<file path="src/rtl/bus_rr_nxm.sv">
// bus_rr_nxm: NUM_M-master / NUM_S-slave shared bus with a round-robin,
// lock-while-requesting arbiter and MSB address decode.
// Optional feature macro: BUS_RR_DECERR_EN. When it is defined, a granted
// access to an unmapped slave index raises M_err and returns 32'hDEAD_BEEF
// one cycle later. When it is undefined, M_err is 0 and unmapped reads return 0.
module bus_rr_nxm #(
  parameter int unsigned NUM_M    = 4,
  parameter int unsigned NUM_S    = 4,
  parameter int unsigned AW       = 8,
  parameter int unsigned DW       = 32,
  parameter int unsigned SEL_BITS = 3
) (
  input  logic                clk,
  input  logic                reset,
  input  logic [NUM_M-1:0]    M_req,
  input  logic [NUM_M-1:0]    M_wr,
  input  logic [NUM_M*AW-1:0] M_address,
  input  logic [NUM_M*DW-1:0] M_dout,
  input  logic [NUM_S*DW-1:0] S_dout,
  output logic [NUM_M-1:0]    M_grant,
  output logic [DW-1:0]       M_din,
  output logic [NUM_S-1:0]    S_sel,
  output logic [AW-1:0]       S_address,
  output logic                S_wr,
  output logic [DW-1:0]       S_din,
  output logic                M_err
);

  localparam int unsigned IW = (NUM_M > 1) ? $clog2(NUM_M) : 1;
  localparam int unsigned RW = NUM_S + 1;

  typedef enum logic {ST_IDLE, ST_OWN} state_t;

  state_t              state, state_nxt;
  logic [IW-1:0]       owner, owner_nxt;
  logic [IW-1:0]       last, last_nxt;
  logic [IW-1:0]       pick;
  logic                found;
  int unsigned         scan_idx;
  logic [NUM_M-1:0]    grant_nxt;
  logic                granted;
  logic [SEL_BITS-1:0] dec;
  logic                unmapped;
  logic [RW-1:0]       rsel;
  logic [DW-1:0]       rdata;

  assign granted = (state == ST_OWN);

  // Round-robin scan: first requester after the most recent owner, with wrap
  always_comb begin
    found    = 1'b0;
    pick     = last;
    scan_idx = 0;
    for (int unsigned k = 1; k <= NUM_M; k++) begin
      scan_idx = (32'(last) + k) % NUM_M;
      if (!found && M_req[IW'(scan_idx)]) begin
        found = 1'b1;
        pick  = IW'(scan_idx);
      end
    end
  end

  // Arbiter next state: hold while the owner requests, hand over on release
  always_comb begin
    state_nxt = state;
    owner_nxt = owner;
    last_nxt  = last;
    grant_nxt = '0;
    case (state)
      ST_IDLE: begin
        if (found) begin
          state_nxt = ST_OWN;
          owner_nxt = pick;
          last_nxt  = pick;
        end
      end
      ST_OWN: begin
        if (!M_req[owner]) begin
          if (found) begin
            owner_nxt = pick;
            last_nxt  = pick;
          end else begin
            state_nxt = ST_IDLE;
          end
        end
      end
      default: state_nxt = ST_IDLE;
    endcase
    if (state_nxt == ST_OWN) grant_nxt[owner_nxt] = 1'b1;
  end

  // Arbiter state, registered grant and read-select capture
  always_ff @(posedge clk or posedge reset) begin
    if (reset) begin
      state   <= ST_IDLE;
      owner   <= '0;
      last    <= IW'(NUM_M - 1);
      M_grant <= '0;
      rsel    <= '0;
    end else begin
      state   <= state_nxt;
      owner   <= owner_nxt;
      last    <= last_nxt;
      M_grant <= grant_nxt;
      rsel    <= {S_sel, unmapped};
    end
  end

  // Forward the granted master's request fields to the slave side
  always_comb begin
    S_wr      = 1'b0;
    S_address = '0;
    S_din     = '0;
    for (int unsigned i = 0; i < NUM_M; i++) begin
      if (granted && owner == IW'(i)) begin
        S_wr      = M_wr[i];
        S_address = M_address[i*AW +: AW];
        S_din     = M_dout[i*DW +: DW];
      end
    end
  end

  assign dec      = S_address[AW-1 -: SEL_BITS];
  assign unmapped = granted && (32'(dec) >= NUM_S);

  // Slave select from the address MSBs; indices >= NUM_S select nothing
  always_comb begin
    S_sel = '0;
    for (int unsigned k = 0; k < NUM_S; k++) begin
      if (granted && dec == SEL_BITS'(k)) S_sel[k] = 1'b1;
    end
  end

  // Read return mux, steered by the select captured on the previous edge
  always_comb begin
    rdata = '0;
    for (int unsigned k = 0; k < NUM_S; k++) begin
      if (rsel[k+1]) rdata = S_dout[k*DW +: DW];
    end
`ifdef BUS_RR_DECERR_EN
    if (rsel[0]) rdata = DW'(32'hDEAD_BEEF);
`else
    if (rsel[0]) rdata = '0;
`endif
  end

  assign M_din = rdata;

`ifdef BUS_RR_DECERR_EN
  assign M_err = rsel[0];
`else
  assign M_err = 1'b0;
`endif

endmodule

</file>
<file path="config.mk">
export PLATFORM = asap7
export DESIGN_NAME = bus_rr_nxm
export DESIGN_NICKNAME = d
export VERILOG_FILES = /design/src/rtl/bus_rr_nxm.sv
export SDC_FILE = /design/constraint.sdc
export NUM_CORES = 1
export LEC_CHECK = 0
export ABC_AREA = 1
export BUFFER_PORTS_ARGS = -buffer_cell BUFx4_ASAP7_75t_R
export CAP_MARGIN = 20
export CORE_ASPECT_RATIO = 0.7
export CORE_UTILIZATION = 38
export CORNER = BC
export CTS_CLUSTER_SIZE = 24
export DETAILED_ROUTE_END_ITERATION = 8
export PLACE_DENSITY_LB_ADDON = 0.05
export SYNTH_ARGS = -nofsm -noshare
export SYNTH_HDL_FRONTEND = slang
export SYNTH_SLANG_ARGS = --single-unit
</file>
<file path="constraint.sdc">
# times in ps, capacitances in fF
create_clock -name clk -period 260 [get_ports clk]
set_input_delay 26 -clock clk [delete_from_list [all_inputs] [get_ports clk]]
set_output_delay 26 -clock clk [all_outputs]
set_load 0.5 [all_outputs]
</file>
Word-level counts from Yosys, hierarchy flattened
Index checks and enable logic that the tools add are counted.
{"block": "word_totals", "register_bits": 14, "input_bits": 298, "out_inout_bits": 82, "elab_cells": 94}
{"block": "classes", "addsub": 4, "n_lt_le_gt_ge": 8, "n_eq_ne": 7, "muxes": 51, "n_bitwise": 1, "n_reduce_logical": 18}
{"cell": "$mux 32", "n": 9}
{"cell": "$mux 8", "n": 4}
{"cell": "$mux 1", "n": 20}
{"cell": "$lt 2x3->1 const B", "n": 6}
{"cell": "$mux 2", "n": 8}
{"cell": "$logic_and 1x1->1", "n": 13}
{"cell": "$bmux 1 s2", "n": 5}
{"cell": "$pmux 2 s2", "n": 2}
{"cell": "$eq 3x2->1 const B", "n": 2}
{"cell": "$add 2x1->2 const B", "n": 2}
{"cell": "$add 2x2->2 const B", "n": 2}
{"cell": "$eq 2x2->1 const B", "n": 2}
{"cell": "$mux 4", "n": 1}
{"cell": "$eq 3x1->1 const B", "n": 1}
{"cell": "$ge 3x3->1 const B", "n": 1}
{"cell": "$logic_not 1->1", "n": 3}
{"cell": "$logic_not 3->1", "n": 1}
{"cell": "$demux 1 s2", "n": 1}
{"cell": "$eq 2x1->1 const B", "n": 1}
{"cell": "$ge 2x1->1 const B", "n": 1}
{"cell": "$logic_not 2->1", "n": 1}
{"cell": "$ne 2x2->1 const B", "n": 1}
{"cell": "$pmux 1 s2", "n": 1}
{"cell": "$not 1->1", "n": 1}

Logic depth before layout (Yosys ltp)
Gate-level depths: netlist (run 1).
{"block": "logic_depth", "ltp_word": 21, "depth_mapped": 11, "ltp_nobuf": 11}

Worst setup path before layout (run 1)
Ideal clock, no wire load.
{"block": "synth_timing", "path_type": "reg-to-output", "startpoint": "register owner[0]", "endpoint": "output port S_sel[0]", "arrival_ps": 179.0, "required_ps": 234.0, "slack_ps": 55.0, "path_stages_with_launch": 9, "n_path_buf": 1, "cell_sequence": "DFFASRHQNx1 -> INVx1 -> NAND2x1 -> NOR2x1 -> AO32x1 -> OR2x2 -> BUFx2 -> OR2x2 -> NOR2x1"}
{"block": "synth_via", "elab_chain_cells": 9, "word_cells_on_any_way": 15, "cone_classes": "3 x eq/ne; 5 x mux; 7 x reduce/logical"}
{"element": "start, declared", "line": "35", "source": "logic [IW-1:0] owner, owner_nxt;"}
{"element": "start signal, assigned", "line": "102", "source": "owner <= owner_nxt;"}
{"element": "$logic_not 2->1", "line": "115", "source": "if (granted && owner == IW'(i)) begin"}
{"element": "$logic_and 1x1->1", "line": "115"}
{"element": "$mux 8 (3 in a row)", "line": "115"}
{"element": "$mux 8 *", "line": "115"}
{"element": "via S_address[5]", "line": "23", "source": "output logic [AW-1:0] S_address,"}
{"element": "$logic_not 3->1 *", "line": "130", "source": "if (granted && dec == SEL_BITS'(k)) S_sel[k] = 1'b1;"}
{"element": "$logic_and 1x1->1 *", "line": "130"}
{"element": "$mux 1 *", "line": "130"}
{"element": "end, declared", "line": "22", "source": "output logic [NUM_S-1:0] S_sel,"}
The timed path passes the listed nets; every way through them passes the cells marked *.

Worst setup path in the final report (run 1)
{"block": "layout_timing", "startpoint": "register owner[1]", "endpoint": "output port S_sel[0]"}
{"block": "layout_via", "elab_chain_cells": 9, "word_cells_on_any_way": 15, "cone_classes": "3 x eq/ne; 5 x mux; 7 x reduce/logical"}
{"element": "$logic_not 2->1", "line": "115"}
{"element": "$logic_and 1x1->1", "line": "115"}
{"element": "$mux 8 (3 in a row)", "line": "115"}
{"element": "$mux 8 *", "line": "115"}
{"element": "$logic_not 3->1 *", "line": "130"}
{"element": "$logic_and 1x1->1 *", "line": "130"}
{"element": "$mux 1 *", "line": "130"}
Every way passes the cells marked *; elsewhere a longest branch is shown, timed or not.

==> results of run 1 <==
## worst max-delay path, cell delays in order (launching register included)
cell and delay (ps):
DFFASRHQNx1_ASAP7_75t_R 53, INVx1_ASAP7_75t_R 15, NAND2x1_ASAP7_75t_R 18, NOR2x2_ASAP7_75t_R 17
AND2x2_ASAP7_75t_R 18, OR4x1_ASAP7_75t_R 30, OR2x2_ASAP7_75t_R 23, NOR2x1_ASAP7_75t_R 12
BUFx4f_ASAP7_75t_R 16
## cells in the mapped netlist (all sizes together), types with 4 or more instances
cell,n,area share [%]
OA21,96,21
AO221,70,22
BUF,47,8.1
AO32,39,10
INV,29,3.0
NAND2,28,5.6
NOR2,26,5.5
DFFASRHQN,14,12
OAI21,13,3.3
AOI21,11,2.8
AND2,5,0.96
NAND3,4,1.7
## sequential cells by signal, indices dropped and copies added (netlist names)
| name | flops |
|---|---|
| M_grant | 4 |
| granted | 1 |
| last | 2 |
| owner | 2 |
| rsel | 5 |
## routing by layer
layer	vias up	GRT usage, %
M7	-	0
M5	4	7.43
M1	2327	-
M2	3087	29.1
M3	793	28.9
M4	224	13.7
M6	2	0
## layout make-up
type	count	area, um2	area share (%)
Sequential cell	14	5.31	6.07
Inverter	29	1.36	1.55
Tap cell	66	1.92	2.20
Multi-Input combinational cell	305	35.4	40.5
Tie cell	15	0.656	0.751
Timing Repair Buffer	416	42.4	48.6
Clock buffer	3	0.306	0.350
## power groups by stage
| stage | registers [mW] | clock network (mW) | logic [mW] |
|---|---|---|---|
| detailed placement | 0.161 | 0 | 2.46 |
| finish | 0.156 | 0.0521 | 2.62 |
| floorplan | 0.157 | 0 | 1.60 |
| CTS | 0.157 | 0.0526 | 2.53 |
| global placement | 0.161 | 0 | 2.44 |
| global route | 0.157 | 0.0550 | 2.71 |
## metrics by stage
step | setup slack [ps] | std cells
final | -5.42 | 848
after global placement | 27.7 | 825
after detailed placement | 24.9 | 825
after floorplan | 55.0 | 410
after global routing | -11.6 | 848
after CTS | -6.84 | 837
## kinds of logic after synthesis
logic type / after synthesis
AO/OA/AOI/OAI: 235
buffers and inverters: 76
AND/OR/NAND/NOR: 68
flip-flops: 14
XOR/XNOR: 2
other: 2
## cells in the final DEF (no fill, tap or decap)
cell type and count:
AND2x2_ASAP7_75t_R 5, AND3x1_ASAP7_75t_R 1, AO21x1_ASAP7_75t_R 3, AO221x1_ASAP7_75t_R 70, AO22x1_ASAP7_75t_R 1, AO32x1_ASAP7_75t_R 39
AOI211x1_ASAP7_75t_R 1, AOI21x1_ASAP7_75t_R 11, AOI22x1_ASAP7_75t_R 1, BUFx12f_ASAP7_75t_R 1, BUFx2_ASAP7_75t_R 2, BUFx3_ASAP7_75t_R 29
BUFx4_ASAP7_75t_R 376, BUFx4f_ASAP7_75t_R 6, BUFx6f_ASAP7_75t_R 5, DFFASRHQNx1_ASAP7_75t_R 14, INVx1_ASAP7_75t_R 25, INVx2_ASAP7_75t_R 3
INVx4_ASAP7_75t_R 1, NAND2x1_ASAP7_75t_R 26, NAND2x2_ASAP7_75t_R 2, NAND3x1_ASAP7_75t_R 3, NAND3x2_ASAP7_75t_R 1, NOR2x1_ASAP7_75t_R 19
NOR2x2_ASAP7_75t_R 7, NOR3x1_ASAP7_75t_R 1, OA21x2_ASAP7_75t_R 96, OAI21x1_ASAP7_75t_R 13, OR2x2_ASAP7_75t_R 2, OR4x1_ASAP7_75t_R 1
TIEHIx1_ASAP7_75t_R 14, TIELOx1_ASAP7_75t_R 1, XNOR2x1_ASAP7_75t_R 1, XOR2x1_ASAP7_75t_R 1
## final timing paths
check,startpoint,to,slack [ps],depth (start not counted)
setup / recovery,owner[1],S_sel[0],-5,8
hold / removal,reset,M_grant[3],13,2
setup reg to reg,last[0],M_grant[0],27,10
hold reg to reg,owner[0],owner[0],73,4
max in group asynchronous,reset,last[1],208,2
min in group clk,M_address[30],rsel[4],23,3
## repair_timing
item                       4_1_cts  5_1_grt
cloned                           0        2
hold buffers                     0        0
gates resized for setup         12        7
pin swaps                       15        5
setup endpoints to repair       29       42
setup buffers                    9       10
==> results.md, run 1 <==
Pwr:
- The total power after layout is ~2.8 mW.
- The worst voltage drop across the vdd grid is around 0.0089 V.
- The leakage power is between 50 and 60 nW.
- The total power per unit cell area is roughly 32000 nW/um2.
- Sequential cells burn between 5 and 6% of the power.
- The fraction of power consumed by combinational cells is between 90 and 100%.
- Summed over all nets, the switching power comes to between 1 and 1.5 mW.
- The clock network accounts for ~1.8% of the total power.
- The total internal power is between 1.5 and 2 mW.
- The net switching share of the total power is 39.7%.

Detailed routing:
- In the detailed route, the total length drawn on M4 is 523 um.
- Dividing the detail-routed wire length by the instance count gives roughly 2.8 um.
- In this run the remaining antenna-violating nets after routing total 0.
- Detailed routing placed a total of slightly below 1000 um of wire on M3.
- For this run, design rule violations remaining after detail routing come to 0.
- The number of violations reported at the end of detailed-routing iteration 0 is about 250.
- The total wire length after detailed routing is 2390 um.
- In the final routing, the length of wire on M2 measures 662 um.
- The total number of vias is around 6400.
- The first detailed-routing pass ran for 4 iterations.
- In the routed layout, each cell is associated on average with a via count of 7.59.

Floorplanning:
- The number of top-level pins is 380.
- Row generation in the floorplan step produced 33 rows.
- The die covers between 150 and 200 um2.
- Measured along the y axis, the die boundary spans ~11 um.
- The die is 15.1 um wide.
- The core region is 116 um2.
- The initial cell density of the core is about 39%.

STA:
- The final period utilization is 102%.
- Setup repair after global routing could not meet its margin everywhere.
- The highest clock rate is approximately 3.8 GHz.
- After layout, the minimum clock period comes to between 200 and 300 ps.
- Final hold analysis gives a worst-case slack of between 10 and 15 ps.
- Setup violations remaining at the end of the flow were counted as 9.
- Across the routed clock network, the largest skew measured is roughly 1.6 ps.
- The hold violation total from the final report was 0.
- The worst slew slack as a fraction of its limit is around 72%.
- Setup total negative slack on the finished layout was measured at -25.9 ps.
- The number of max-slew violations in the final report is 0.
- The slew at the pin with the worst max-slew slack is between 80 and 90 ps.
- Setup slack on the critical path of the routed design comes to -5.42 ps.

CTS:
- TritonCTS built the clock tree.
- The clock network latency to the later pin of the worst-skew pair is approximately 37 ps.
- The longest clock path from root to sink contains 2 buffers.
- CTS built an H-tree with a depth of 1.
- The cell sitting at the root of the clock tree is a BUFx4_ASAP7_75t_R.
- The total number of clock tree sinks is 14.
- The number of buffers inserted during clock tree synthesis is 3.
- The clock edge transition at the registers on the reported setup and hold paths is approximately 13 ps.

Synth:
- Among all flip-flop cells after synthesis, the most frequent one is DFFASRHQNx1_ASAP7_75t_R.
- The largest family of logic cells by synthesized area is compound AO/OA/AOI/OAI gates.
- For this run, the number of Yosys warnings is 1.
- The post-synthesis cell type count is 32.
- A synthesized cell averages around 0.12 um2.
- The netlist area before placement is around 46 um2.
- The post-synthesis share of cell area spent on and, or, nand and nor gates is around 15%.
- The share of the synthesized area in compound gates (AO/OA/AOI/OAI) is between 60% and 70%.
- Sequential elements use 11.6% of the synthesized area.
- Synthesis handed over a netlist of ~400 instances.
- Of all flip-flops after synthesis, the portion carrying an async set or reset was between 90% and 100%.
- The number of synthesized register bits is 14.
- The synthesized netlist devotes 0% of its cell area to adder and majority cells.
- The xor/xnor cell area share of the yosys netlist is 0.766%.

GRT:
- The wire length of the first global-routing pass is about 3400 um.
- The largest net degree at the start of global routing is 33.
- The final global-route overflow total is 0.
- The via count of the first global-routing pass came to around 6000.
- The combined global-route utilization of all metal layers is between 10% and 20%.

Critical path:
- The critical path class is reg -> out.
- The data arrival time of the worst path is 239 ps.
- The worst setup path is launched from a flip-flop.
- The biggest fanout along the worst timing path is 6.
- The data required time at the worst endpoint is between 200 and 250 ps.
- STA classifies the critical path endpoint as a primary output.

Cells and area:
- With fillers left out, the area of the finished cells amounts to around 87 um2.
- The final layout contains around 1100 nets.
- The fraction of final layout cells with drive strength greater than 1 is about 70%.
- The fraction of the core area covered by cells at the end of the flow is around three quarters.
- The fill cell total of the finished layout is slightly above 600.
- The area growth from synthesis to layout is 91.3%.
- The repair_antennas step left the layout with diodes totalling 0.

Status:
- The run finished, with violations left.
- The final reports fail on setup timing.

Placement:
- The final weighted congestion in routability-driven placement is roughly 0.66.
- The HPWL after detailed placement is between 2000 and 2500 um.
- Summing all placed instances gives a cell area of ~85 um2.
- In this run the tool buffered the top-level ports with between 300 and 400 buffer cells.

Worst hold path:
- The path class of the tightest hold or removal check is in -> async.

Run:
- The max-cap violation count is 0.
No activity file was read; power rests on OpenSTA's default activity.
==> inputs of run 2 (changes only) <==
--- a/config.mk
+++ b/config.mk
@@ -11,9 +11,10 @@
 export CORE_ASPECT_RATIO = 0.7
 export CORE_UTILIZATION = 38
 export CORNER = BC
-export CTS_CLUSTER_SIZE = 24
+export CTS_CLUSTER_SIZE = 28
 export DETAILED_ROUTE_END_ITERATION = 8
 export PLACE_DENSITY_LB_ADDON = 0.05
+export SKIP_CTS_REPAIR_TIMING = 1
 export SYNTH_ARGS = -nofsm -noshare
 export SYNTH_HDL_FRONTEND = slang
 export SYNTH_SLANG_ARGS = --single-unit
==> results.md, run 2 (synthesized netlist as in run 1, its figures left out) <==
Critical path:
- For the worst setup path, the data arrival time is ~230 ps.
- The critical path endpoint is S_sel[1].
- The cell at the slowest stage of the critical path is DFFASRHQNx1_ASAP7_75t_R.
- STA classifies the critical path endpoint as a primary output.
- Traced cell by cell, the critical path runs through NAND2x1 > NOR2x1 > AND2x2 > OR4x1 > INVx1 > NAND2x1 > NOR2x1 > BUFx4f.
- For flop-to-flop paths, the worst setup slack is ~26 ps.
- The data required time at the worst endpoint is approximately 230 ps.
- The worst reg2reg path startpoint is last[0].
- The setup path with the least slack is of type reg -> out.
- In this run the worst path has a maximum fanout of 4.
- The critical path launch point type is a flip-flop.
- The delay of the slowest cell on the worst path is 55 ps.
- Measured in cells, the most critical reg-to-reg path has a length of 10.
- The capture instance of the worst register-to-register path is M_grant[1].
- Tracing the worst setup path back leads to its startpoint at owner[1].

Floorplanning:
- The floorplan step set the die width to between 15 and 20 um.
- The core outline area is about 120 um2.
- The number of standard-cell rows in the floorplan is 33.
- The die is 11.2 um tall.
- The initial cell density of the core is between 30 and 40%.
- During I/O placement, the number of pins put on the boundary was 380.
- The floorplan die area is about 170 um2.

Cells and area:
- After the last flow step, the layout net total stands at roughly 1100.
- The library cells used most frequently in the layout, excluding fill and tap cells, are 375 x BUFx4_ASAP7_75t_R, 96 x OA21x2_ASAP7_75t_R, 70 x AO221x1_ASAP7_75t_R, 39 x AO32x1_ASAP7_75t_R, 28 x BUFx3_ASAP7_75t_R.
- From synthesis to final layout, the design area changed by 91.0%.
- The commonest non-fill, non-tap cell in the layout is BUFx4_ASAP7_75t_R.
- The flip-flop count of the largest register after layout is 5.
- Cells with a size suffix above 1 make up between 60% and 70% of the layout.
- The register containing the most flip-flops in the final layout is rsel.
- The antenna cell count is 0.
- The largest registers in the layout are rsel x5, M_grant x4.

Detailed routing:
- The total wire length after detailed routing is between 2000 and 2500 um.
- The routed layout has approximately 6400 vias.
- The pre-antenna-repair detailed-routing pass consisted of 5 iterations.
- The count of nets left with antenna violations once routing finished came out at 0.
- Dividing the detail-routed wire length by the instance count gives 2.79 um.
- The average vias per placed instance is around 7.6.
- The remaining routing DRC violations is 0.
- The detailed router finished its first iteration with 264 violations.

GRT:
- The first global-routing pass estimated around 3400 um of wire.
- After global routing the overflow that remains totals 0.
- The largest net degree at the start of global routing is 33.
- The via count of the first global-routing pass is 5952.
- Global routing used about 16% of the available tracks across all layers.

Worst hold path:
- The type of the worst min-delay path is in -> async.

Placement:
- The final weighted congestion in routability-driven placement is 0.658.
- The count of input and output buffers is ~380.
- Timing analysis after detailed placement gives a worst setup slack of around 25 ps.
- The HPWL after detailed placement is between 2000 and 2500 um.

CTS:
- The total number of clock tree sinks is 14.
- The CTS root buffer is BUFx4_ASAP7_75t_R.
- CTS built an H-tree with a depth of 1.
- The number of buffers inserted during clock tree synthesis is 3.
- In this run the deepest clock path goes through 2 buffers.
- TritonCTS built the clock tree.
- The clock edge transition at the registers on the reported setup and hold paths is approximately 13 ps.
- The clock network latency to the later pin of the worst-skew pair is between 30 and 40 ps.

STA:
- Between clock sinks in the finished design, the worst skew comes to 1.54 ps.
- The hold violation total from the final report is 0.
- Hold timing on the final database bottoms out at a slack of roughly 13 ps.
- The highest clock rate is between 3 and 4 GHz.
- The shortest period the worst path allows is between 200 and 300 ps.
- Setup repair after global routing could not meet its margin everywhere.
- The slew at the pin with the worst max-slew slack is approximately 90 ps.
- Across all setup checks in the final design, the least slack found is -0.416 ps.
- The number of failing setup endpoints in the final timing report is 2.
- The final period utilization is 100%.
- The worst slew slack as a fraction of its limit is between 70% and 80%.
- The number of max-slew violations in the final report is 0.

Status:
- The run finished, with violations left.
- The checks that failed: setup timing.

Pwr:
- The leakage power is around 54 nW.
- The total power per unit cell area is roughly 32000 nW/um2.
- The worst-case IR drop observed on VDD is 0.0100 V.

Run:
- Across the run, the number of max-cap violations was 0.
==> run 2: cell type report <==
class / instances / area (um2)
repair buffers: 414 / 42.2
multi-input cells: 305 / 35.5
fillers: 609 / 29.2
flip-flops and latches: 14 / 5.31
well taps: 66 / 1.92
inverters: 29 / 1.37
tie cells: 15 / 0.656
clock buffers: 3 / 0.306
==> run 2: worst min path at each step <==
stage	startpoint	end	slack [ps]	cells past startpoint
2_1_floorplan	reset	M_grant[0]	31	1
3_3_place_gp	reset	M_grant[3]	53	2
5_1_grt	reset	M_grant[3]	15	2
6_report	reset	M_grant[3]	13	2
3_5_place_dp	reset	M_grant[3]	53	2
4_1_cts	reset	M_grant[3]	13	2
==> run 2: critical path, delay by kind of cell, from the launching register on <==
kind | cells | cell delay, ps
and+or+nand+nor | 6 | 115
DFF | 1 | 55
buffers and inverters | 2 | 26
==> run 2: metrics by stage <==
stage / cells / utilization, % / TNS [ps] / power [mW] / area, um2
after floorplan: 410 / - / 0 / 1.76 / 46.3
after global placement: 825 / 72.8 / 0 / 2.60 / 84.7
after detailed placement: 825 / 72.8 / 0 / 2.62 / 84.7
after CTS: 828 / 73.0 / -227 / 2.68 / 85.0
after global routing: 846 / 74.9 / -37.4 / 2.91 / 87.3
final: 846 / 74.9 / -0.663 / 2.82 / 87.3
==> run 2: power by group <==
part	leakage (nW)	switching [mW]	internal [mW]	total, mW
clock network	0.228	0.0243	0.0277	0.0520
logic	52.4	1.07	1.54	2.61
registers	1.57	0.0268	0.130	0.157
==> run 2: per-layer routing <==
metal | part of all wire, % | GRT usage [%] | wire, um
M4 | 23 | 13.6 | 532
M7 | 0 | 0 | 0
M5 | 9.6 | 7.53 | 228
M6 | 0.042 | 0 | 1
M2 | 27 | 29.1 | 638
M3 | 41 | 28.5 | 963
==> inputs of run 3 (changes only) <==
--- a/config.mk
+++ b/config.mk
@@ -9,7 +9,7 @@
 export BUFFER_PORTS_ARGS = -buffer_cell BUFx4_ASAP7_75t_R
 export CAP_MARGIN = 20
 export CORE_ASPECT_RATIO = 0.7
-export CORE_UTILIZATION = 38
+export CORE_UTILIZATION = 30
 export CORNER = BC
 export CTS_CLUSTER_SIZE = 28
 export DETAILED_ROUTE_END_ITERATION = 8
==> results.md, run 3 (synthesized netlist as in run 1, its figures left out) <==
Status:
- The run finished, with violations left.
- The final reports fail on setup timing.

Detailed routing:
- The post-route antenna net violation count is 0.
- Before antenna repair, the detailed router went through 5 iterations.
- The total wire length after detailed routing is 2280 um.
- The number of violations reported at the end of detailed-routing iteration 0 is approximately 250.
- After detailed routing, the number of remaining DRC violations is 0.
- The total number of vias is roughly 6300.
- Dividing the detail-routed wire length by the instance count gives about 2.7 um.
- Dividing the detail-routed via count by the number of cells gives roughly 7.5.

Critical path:
- For the worst setup path, the data required time is roughly 230 ps.
- The number of cells on the worst reg-to-reg path is 10.
- The critical path launch point type is a flip-flop.
- The data arrival time of the worst path is about 240 ps.
- The slack of the worst reg-to-reg path is around 38 ps.
- The capture instance of the worst register-to-register path is M_grant[1].
- Along the worst path, the maximum fanout reaches 4.
- The worst reg2reg path startpoint is last[0].
- The critical path class is reg -> out.
- The endpoint kind of the worst setup timing path is a primary output.

Cells and area:
- The flip-flop count of the largest register after layout is 5.
- The commonest non-fill, non-tap cell in the layout is BUFx4_ASAP7_75t_R.
- The largest registers in the layout are rsel x5, M_grant x4.
- The fraction of the core area covered by cells at the end of the flow is around three fifths.
- In the layout the commonest cells are 374 x BUFx4_ASAP7_75t_R, 96 x OA21x2_ASAP7_75t_R, 70 x AO221x1_ASAP7_75t_R, 39 x AO32x1_ASAP7_75t_R, 25 x NAND2x1_ASAP7_75t_R.
- The multi-input combinational cell area is roughly 35 um2.
- Across the whole layout, storage elements account for between 5 and 6 um2.
- The antenna cell count is 0.
- After the last flow step, the layout net total stands at around 1100.
- The fill cell total of the finished layout is a little under 800.
- Relative to the synthesized area, the layout overhead comes to 89.7%.
- Ranked by flip-flop count, first place goes to rsel.
- In the final layout, the share of cells above drive strength 1 is between 60% and 70%.

CTS:
- Clock-pin slew was measured on the worst setup and hold paths at approximately 14 ps.
- The cell sitting at the root of the clock tree is a BUFx4_ASAP7_75t_R.
- The number of buffers inserted during clock tree synthesis is 3.
- The H-tree depth reported by CTS is 1.
- TritonCTS built the clock tree.
- For the worst-skew pair, the clock arrives at the later sink with an insertion delay of 37 ps.
- The clock net in this run drives a total of 14 sinks.
- Counting along the longest clock path gives a buffer depth of 2.

STA:
- Across all setup checks in the final design, the least slack found is -6.35 ps.
- The worst slew slack as a fraction of its limit is a little under three quarters.
- The worst hold slack across all endpoints is 12.6 ps.
- The final period utilization is 102%.
- The number of failing setup endpoints in the final timing report is 10.
- The number of max-slew violations in the final report is 0.
- The hold violation total from the final report is 0.
- The routed design could run at a clock period as short as about 270 ps.
- Setup repair after global routing could not meet its margin everywhere.
- Between clock sinks in the finished design, the worst skew comes to 1.36 ps.
- The highest clock rate is ~3.8 GHz.
- At the pin with the least slew margin, the transition time is ~90 ps.

Floorplanning:
- The initial cell density of the core is a little under a third.
- The core outline area is 147 um2.
- In this run the core area contains 37 standard-cell rows.
- The floorplan step defined a die boundary enclosing 206 um2.
- The number of top-level pins is 380.
- The die boundary height is between 10 and 15 um.
- In this run the horizontal extent of the chip is around 17 um.

GRT:
- The first global-routing pass estimated 3260 um of wire.
- The via count of the first global-routing pass is between 5000 and 6000.
- The largest net degree at the start of global routing is 33.
- The final global-route overflow total is 0.
- Global routing used between 10% and 20% of the available tracks across all layers.

Pwr:
- Per report_power, the sequential group accounts for just under 6% of the total.
- Across the VDD grid, the largest voltage drop is about 0.0076 V.
- In this run, the combinational gates consume between 90% and 100% of the power.
- Internal power comes to around 1.7 mW.
- The clock network fraction of design power is around 2.6%.
- The total power per unit cell area is roughly 32000 nW/um2.
- For this design the static power due to leakage is roughly 54 nW.
- Net switching is between 30% and 40% of the power.
- The analysis attributes to net switching a power of 1.10 mW.

Run:
- Across the run, the number of max-cap violations was 0.

Placement:
- The congestion estimate from routability-driven global placement came to 0.650.
- In this run the tool buffered the top-level ports with around 380 buffer cells.
- The HPWL after detailed placement is 1890 um.

Worst hold path:
- The type of the worst min-delay path is in -> async.
==> run 3: area by class of cell <==
class | count | area share, %
Sequential cell | 14 | 6.12
Tap cell | 74 | 2.49
Clock buffer | 4 | 0.555
Multi-Input combinational cell | 305 | 40.9
Tie cell | 15 | 0.757
Inverter | 29 | 1.61
Timing Repair Buffer | 401 | 47.6
==> run 3: critical path, cell delays in order, from the launching register on <==
cell	delay (ps)
DFFASRHQNx1_ASAP7_75t_R	59
NAND2x1_ASAP7_75t_R	21
NOR2x1_ASAP7_75t_R	19
BUFx3_ASAP7_75t_R	21
AO22x1_ASAP7_75t_R	19
OR2x2_ASAP7_75t_R	19
OR2x2_ASAP7_75t_R	20
NOR2x1_ASAP7_75t_R	11
BUFx4f_ASAP7_75t_R	14
==> run 3: worst max path at each step <==
stage / from / to / slack (ps) / depth (start not counted)
4_1_cts: owner[1] / S_din[26] / -14 / 7
2_1_floorplan: owner[0] / S_sel[0] / 55 / 8
3_3_place_gp: owner[1] / S_din[26] / 30 / 7
3_5_place_dp: owner[1] / S_address[1] / 28 / 7
6_report: owner[0] / S_sel[2] / -6 / 8
5_1_grt: owner[0] / S_sel[2] / -12 / 7
==> run 3: through the flow <==
step	setup TNS (ps)	area [um2]	std cells	total power [mW]	setup slack, ps
2_1_floorplan	0	46.3	410	1.76	55.0
3_3_place_gp	0	84.8	831	2.60	30.4
3_5_place_dp	0	84.8	831	2.61	27.6
4_1_cts	-388	85.3	835	2.69	-14.3
5_1_grt	-132	86.7	842	2.87	-12.4
6_report	-44.7	86.7	842	2.77	-6.35
==> run 3: layer usage <==
metal  track usage [%]  wire length, um
M2                24.6              692
M3                20.8              873
M4                9.67              463
M5                6.63              248
M6                   0                0
M7                   0                0
==> run 3: power groups by stage <==
| stage | registers, mW | clock network (mW) | logic (mW) |
|---|---|---|---|
| after floorplan | 0.157 | 0 | 1.60 |
| after global placement | 0.162 | 0 | 2.44 |
| after detailed placement | 0.163 | 0 | 2.45 |
| after CTS | 0.161 | 0.0723 | 2.46 |
| after global routing | 0.164 | 0.0742 | 2.64 |
| final | 0.162 | 0.0717 | 2.53 |
